## config.mk

```make
export PLATFORM = ihp-sg13g2
export DESIGN_NAME = seq_pipe_addtree
export DESIGN_NICKNAME = d
export VERILOG_FILES = /design/src/rtl/seq_pipe_addtree.sv
export SDC_FILE = /design/constraint.sdc
export NUM_CORES = 1
export LEC_CHECK = 0
export BUFFER_PORTS_ARGS = -buffer_cell sg13g2_buf_2
export CAP_MARGIN = 20
export CORE_MARGIN = 22
export CORE_UTILIZATION = 40
export DETAILED_ROUTE_END_ITERATION = 10
export PLACE_DENSITY_LB_ADDON = 0.1
export SLEW_MARGIN = 30
export SYNTH_ARGS = -nofsm -noshare
export SYNTH_HDL_FRONTEND = slang
export SYNTH_SLANG_ARGS = --single-unit
```

## constraint.sdc

```tcl
create_clock -name clk -period 2.2 [get_ports clk]
set_input_delay 0.33 -clock clk [delete_from_list [all_inputs] [get_ports clk]]
set_output_delay 0.33 -clock clk [all_outputs]
set_load 0.01 [all_outputs]
```

## src/rtl/seq_pipe_addtree.sv

```systemverilog
// Elastic pipelined adder tree: NIN lanes of W bits reduced to one W-bit sum.
// Result is wrapped or saturated at the output, with a full-precision overflow flag.
module seq_pipe_addtree #(
  parameter int NIN = 4,
  parameter int W   = 8,
  parameter int SAT = 0
) (
  input  logic             clk,
  input  logic             reset_n,
  input  logic             flush,
  input  logic             in_val,
  output logic             in_rdy,
  input  logic [NIN*W-1:0] in_data,
  output logic             out_val,
  input  logic             out_rdy,
  output logic [W-1:0]     out_sum,
  output logic             out_ovf
);

  localparam int LEVELS = $clog2(NIN);
  localparam int LAST   = LEVELS - 1;
  localparam int TW     = W + LEVELS;

  logic [LEVELS-1:0] v_reg;
  logic [LEVELS-1:0] v_next;
  logic [LEVELS-1:0] adv;
  logic [TW-1:0]     total;

  // A stage may advance when it or any stage downstream of it has a free slot.
  // Written flat rather than as a chain so no signal depends on itself.
  generate
    for (genvar gi = 0; gi < LEVELS; gi++) begin : g_adv
      assign adv[gi] = out_rdy || !(&v_reg[LEVELS-1:gi]);
    end
  endgenerate

  assign in_rdy  = adv[0] && !flush;
  assign out_val = v_reg[LAST];

  always_comb begin
    v_next = v_reg;
    if (adv[0]) begin
      v_next[0] = in_val && in_rdy;
    end
    for (int k = 1; k < LEVELS; k++) begin
      if (adv[k]) begin
        v_next[k] = v_reg[k-1];
      end
    end
    if (flush) begin
      v_next = '0;
    end
  end

  always_ff @(posedge clk or negedge reset_n) begin
    if (!reset_n) begin
      v_reg <= '0;
    end else begin
      v_reg <= v_next;
    end
  end

  // Stage gi holds NIN>>gi partial sums of W+gi bits each, so nothing is lost
  // until the final output.
  generate
    for (genvar gi = 0; gi < LEVELS; gi++) begin : g_stage
      localparam int LW = W + gi;
      localparam int NL = NIN >> gi;

      logic [LW-1:0] lane_reg  [NL];
      logic [LW-1:0] lane_next [NL];

      for (genvar li = 0; li < NL; li++) begin : g_lane
        if (gi == 0) begin : g_in
          assign lane_next[li] = in_data[li*W +: W];
        end else begin : g_add
          assign lane_next[li] = {1'b0, g_stage[gi-1].lane_reg[2*li]}
                               + {1'b0, g_stage[gi-1].lane_reg[2*li+1]};
        end
      end

      always_ff @(posedge clk or negedge reset_n) begin
        if (!reset_n) begin
          for (int i = 0; i < NL; i++) begin
            lane_reg[i] <= '0;
          end
        end else if (adv[gi]) begin
          for (int i = 0; i < NL; i++) begin
            lane_reg[i] <= lane_next[i];
          end
        end
      end
    end
  endgenerate

  // The last tree level is combinational from the final register stage.
  assign total   = {1'b0, g_stage[LAST].lane_reg[0]} + {1'b0, g_stage[LAST].lane_reg[1]};
  assign out_ovf = |total[TW-1:W];

  generate
    if (SAT != 0) begin : g_sat
      assign out_sum = out_ovf ? {W{1'b1}} : total[W-1:0];
    end else begin : g_wrap
      assign out_sum = total[W-1:0];
    end
  endgenerate

endmodule
```

==> impl_metrics.env <==
export IMPL_outcome="completed"
export IMPL_die_w_um=156
export IMPL_avgSynthCellArea_um2=18.7
export IMPL_max_freq_mhz=560
export IMPL_n_fill_cell=741
export IMPL_cts_tree="built"
export IMPL_yosysUniqueCellTypes=26
export IMPL_syn2layout_area_growth_pct=12.8
export IMPL_top_layer_used="Metal4"
export IMPL_dp_hpwl_um=6560
export IMPL_clkLatencyLatePin_ns=0.24
export IMPL_clkSinkCount=52
export IMPL_worst_path_max_fanout=5
export IMPL_synth_fp_nets=306
export IMPL_crit_type="flip-flop to primary output"
export IMPL_wl_um=8280
export IMPL_max_vdd_ir_drop_v=0.00880
export IMPL_rows=29
export IMPL_nets=375
export IMPL_ys_seq_area_frac=0.506
export IMPL_clock_root_buffer="buf_4"
export IMPL_hold_viol_final=0
export IMPL_synth_flop_cell="dfrbpq_1"
export IMPL_critPathLaunchType="flip-flop"
export IMPL_place_congestion=0.496
export IMPL_metal4_length_um=58
export IMPL_gr_total_overflow=0
export IMPL_largest_reg_flops=50
export IMPL_route_metal3_wl_um=3970
export IMPL_maxSlewHeadroom=0.901
export IMPL_cp_end_kind="primary output"
export IMPL_io_buffers=47
export IMPL_core_um2=12300
export IMPL_synth_most_common_cell="dfrbpq_1"
export IMPL_htree_levels=3
export IMPL_die_h_um=156
export IMPL_critPathArrivalTime_ns=1.45
export IMPL_n_tap_cell=0
export IMPL_dieArea_um2=24400
export IMPL_grt_pass1_wl_um=13100
export IMPL_synthCells=269
export IMPL_min_path_type="primary input to flip-flop"
export IMPL_postCtsSetupBuffers=0
export IMPL_synth_top_cell_area_share=0.506
export IMPL_rsz0062_at_grt="false"
export IMPL_p_leak_uw=0.440
export IMPL_drcViolationCount=0
export IMPL_setup_violations=0
export IMPL_synth_common_cells="dfrbpq_1, xnor2_1, mux2_1"
export IMPL_slew_viol_final=0
export IMPL_postCtsHoldBufs=0
export IMPL_drt_iter0_markers=79
export IMPL_wl_per_cell_um=24.4
export IMPL_dr_pass1_iters=4
export IMPL_postRouteAntennaNets=0
export IMPL_metal2_length_um=4250
export IMPL_track_usage=0.0487
export IMPL_yosys_top_cells_area="dfrbpq_1, mux2_1, xnor2_1"
export IMPL_viasPerCell=5.75
export IMPL_antennaDiodeCount=0
export IMPL_synth_top_cell_by_area="dfrbpq_1"
export IMPL_path_clk_slew_ns=0.05
export IMPL_max_cap_viol_count=0
export IMPL_drive_gt1_frac=0.176
export IMPL_clk_path_buf_depth=2
export IMPL_syn_area_um2=5040
export IMPL_yosys_warnings=1
export IMPL_initial_core_util=0.411
export IMPL_finClkSkew_ns=0.00823
export IMPL_first_global_vias=2112
export IMPL_cp_required_ns=1.87
export IMPL_cts_buffers=9
export IMPL_drv_fanout=0
export IMPL_powerDensity_nw_per_um2=400
export IMPL_worst_slew_pin_slew_ns=0.247
export IMPL_cts_resized=0
export IMPL_fin_tns_setup_ns=0
export IMPL_io_pins=48
export IMPL_holdWs_ns=0.217
export IMPL_fin_crit_sh=0.811
export IMPL_ys_seq_elements=52
export IMPL_grt_max_degree=9
export IMPL_vias=1955
export IMPL_antenna_found_initial=0
export IMPL_timing_final_crit_period_ns=1.78
final timing paths:
check                      cells past startpoint  slack, ns                   start                      end
max                                            8       0.42  g_stage[1].lane_reg[0]                  out_ovf
min                                            2       0.22                   flush                 v_reg[0]
max reg2reg                                    5       0.93                v_reg[1]  g_stage[0].lane_reg[20]
min reg2reg                                    2       0.32                v_reg[0]                 v_reg[1]
max in group asynchronous                      3       1.34                 reset_n   g_stage[1].lane_reg[5]
min in group asynchronous                      1       0.32                 reset_n   g_stage[1].lane_reg[3]
layer usage:
| metal | vias up | track usage |
|---|---|---|
| Metal1 | 1113 | - |
| Metal2 | 834 | 0.118 |
| Metal3 | 8 | 0.0814 |
| Metal4 | 0 | 0 |
| Metal5 | - | 0 |
layout make-up:
type | instances | area [um^2] | share of cell area
multi-input combinational | 205 | 2400 | 0.422
inverter | 5 | 27.2 | 0.00479
clock inverter | 4 | 21.8 | 0.00383
sequential | 52 | 2550 | 0.448
timing repair buffer | 65 | 557 | 0.0980
clock buffer | 9 | 131 | 0.0230
power breakdown:
part | total [uW] | switching (uW) | internal (uW)
logic | 458 | 211 | 246
registers | 1460 | 81.9 | 1380
clock network | 357 | 201 | 156
worst max-delay path, stage by stage (launching register included):
cell      delay, ns
dfrbpq_1       0.23
a21o_1         0.14
a221oi_1       0.11
o21ai_1        0.12
nand4_1        0.20
a21oi_1        0.16
a21oi_1        0.06
o21ai_1        0.09
buf_2          0.10
metrics by stage:
stage / total power [uW] / instance area (um^2) / util / setup WS (ns) / std cells
detailed placement: 1950 / 5530 / 0.451 / 0.647 / 327
CTS: 2310 / 5680 / 0.464 / 0.373 / 340
floorplan: 1750 / 5040 / - / 0.867 / 269
global placement: 1940 / 5530 / 0.451 / 0.680 / 327
global route: 2390 / 5680 / 0.464 / 0.238 / 340
finish: 2270 / 5680 / 0.464 / 0.415 / 340
cells by family (layout without fill, tap and decap cells):
kind of cell           after synthesis  count (layout)  share of synthesized area
AND/OR/NAND/NOR                     72              72                      0.116
AO/OA/AOI/OAI                       55              55                      0.112
flip-flops                          52              52                      0.506
XOR/XNOR                            46              46                      0.133
multiplexers                        32              32                      0.116
buffers and inverters               12              83                     0.0180
cells in the final DEF, fill, tap and decap left out:
| cell type | count |
|---|---|
| dfrbpq_1 | 52 |
| buf_2 | 47 |
| xnor2_1 | 36 |
| mux2_1 | 31 |
| nand2_1 | 26 |
| nor2_1 | 23 |
| o21ai_1 | 21 |
| buf_1 | 18 |
| a21oi_1 | 17 |
| xor2_1 | 10 |
| inv_1 | 9 |
| buf_4 | 9 |
| or2_1 | 8 |
| a221oi_1 | 7 |
| a22oi_1 | 5 |
| a21o_1 | 4 |
| nor3_1 | 4 |
| and2_1 | 3 |
| nand4_1 | 2 |
| nand2b_1 | 2 |
| and3_1 | 1 |
| nor2b_1 | 1 |
| mux2_2 | 1 |
| nor3_2 | 1 |
| and3_2 | 1 |
| a21oi_2 | 1 |
Power figures use the tool's default switching activity.
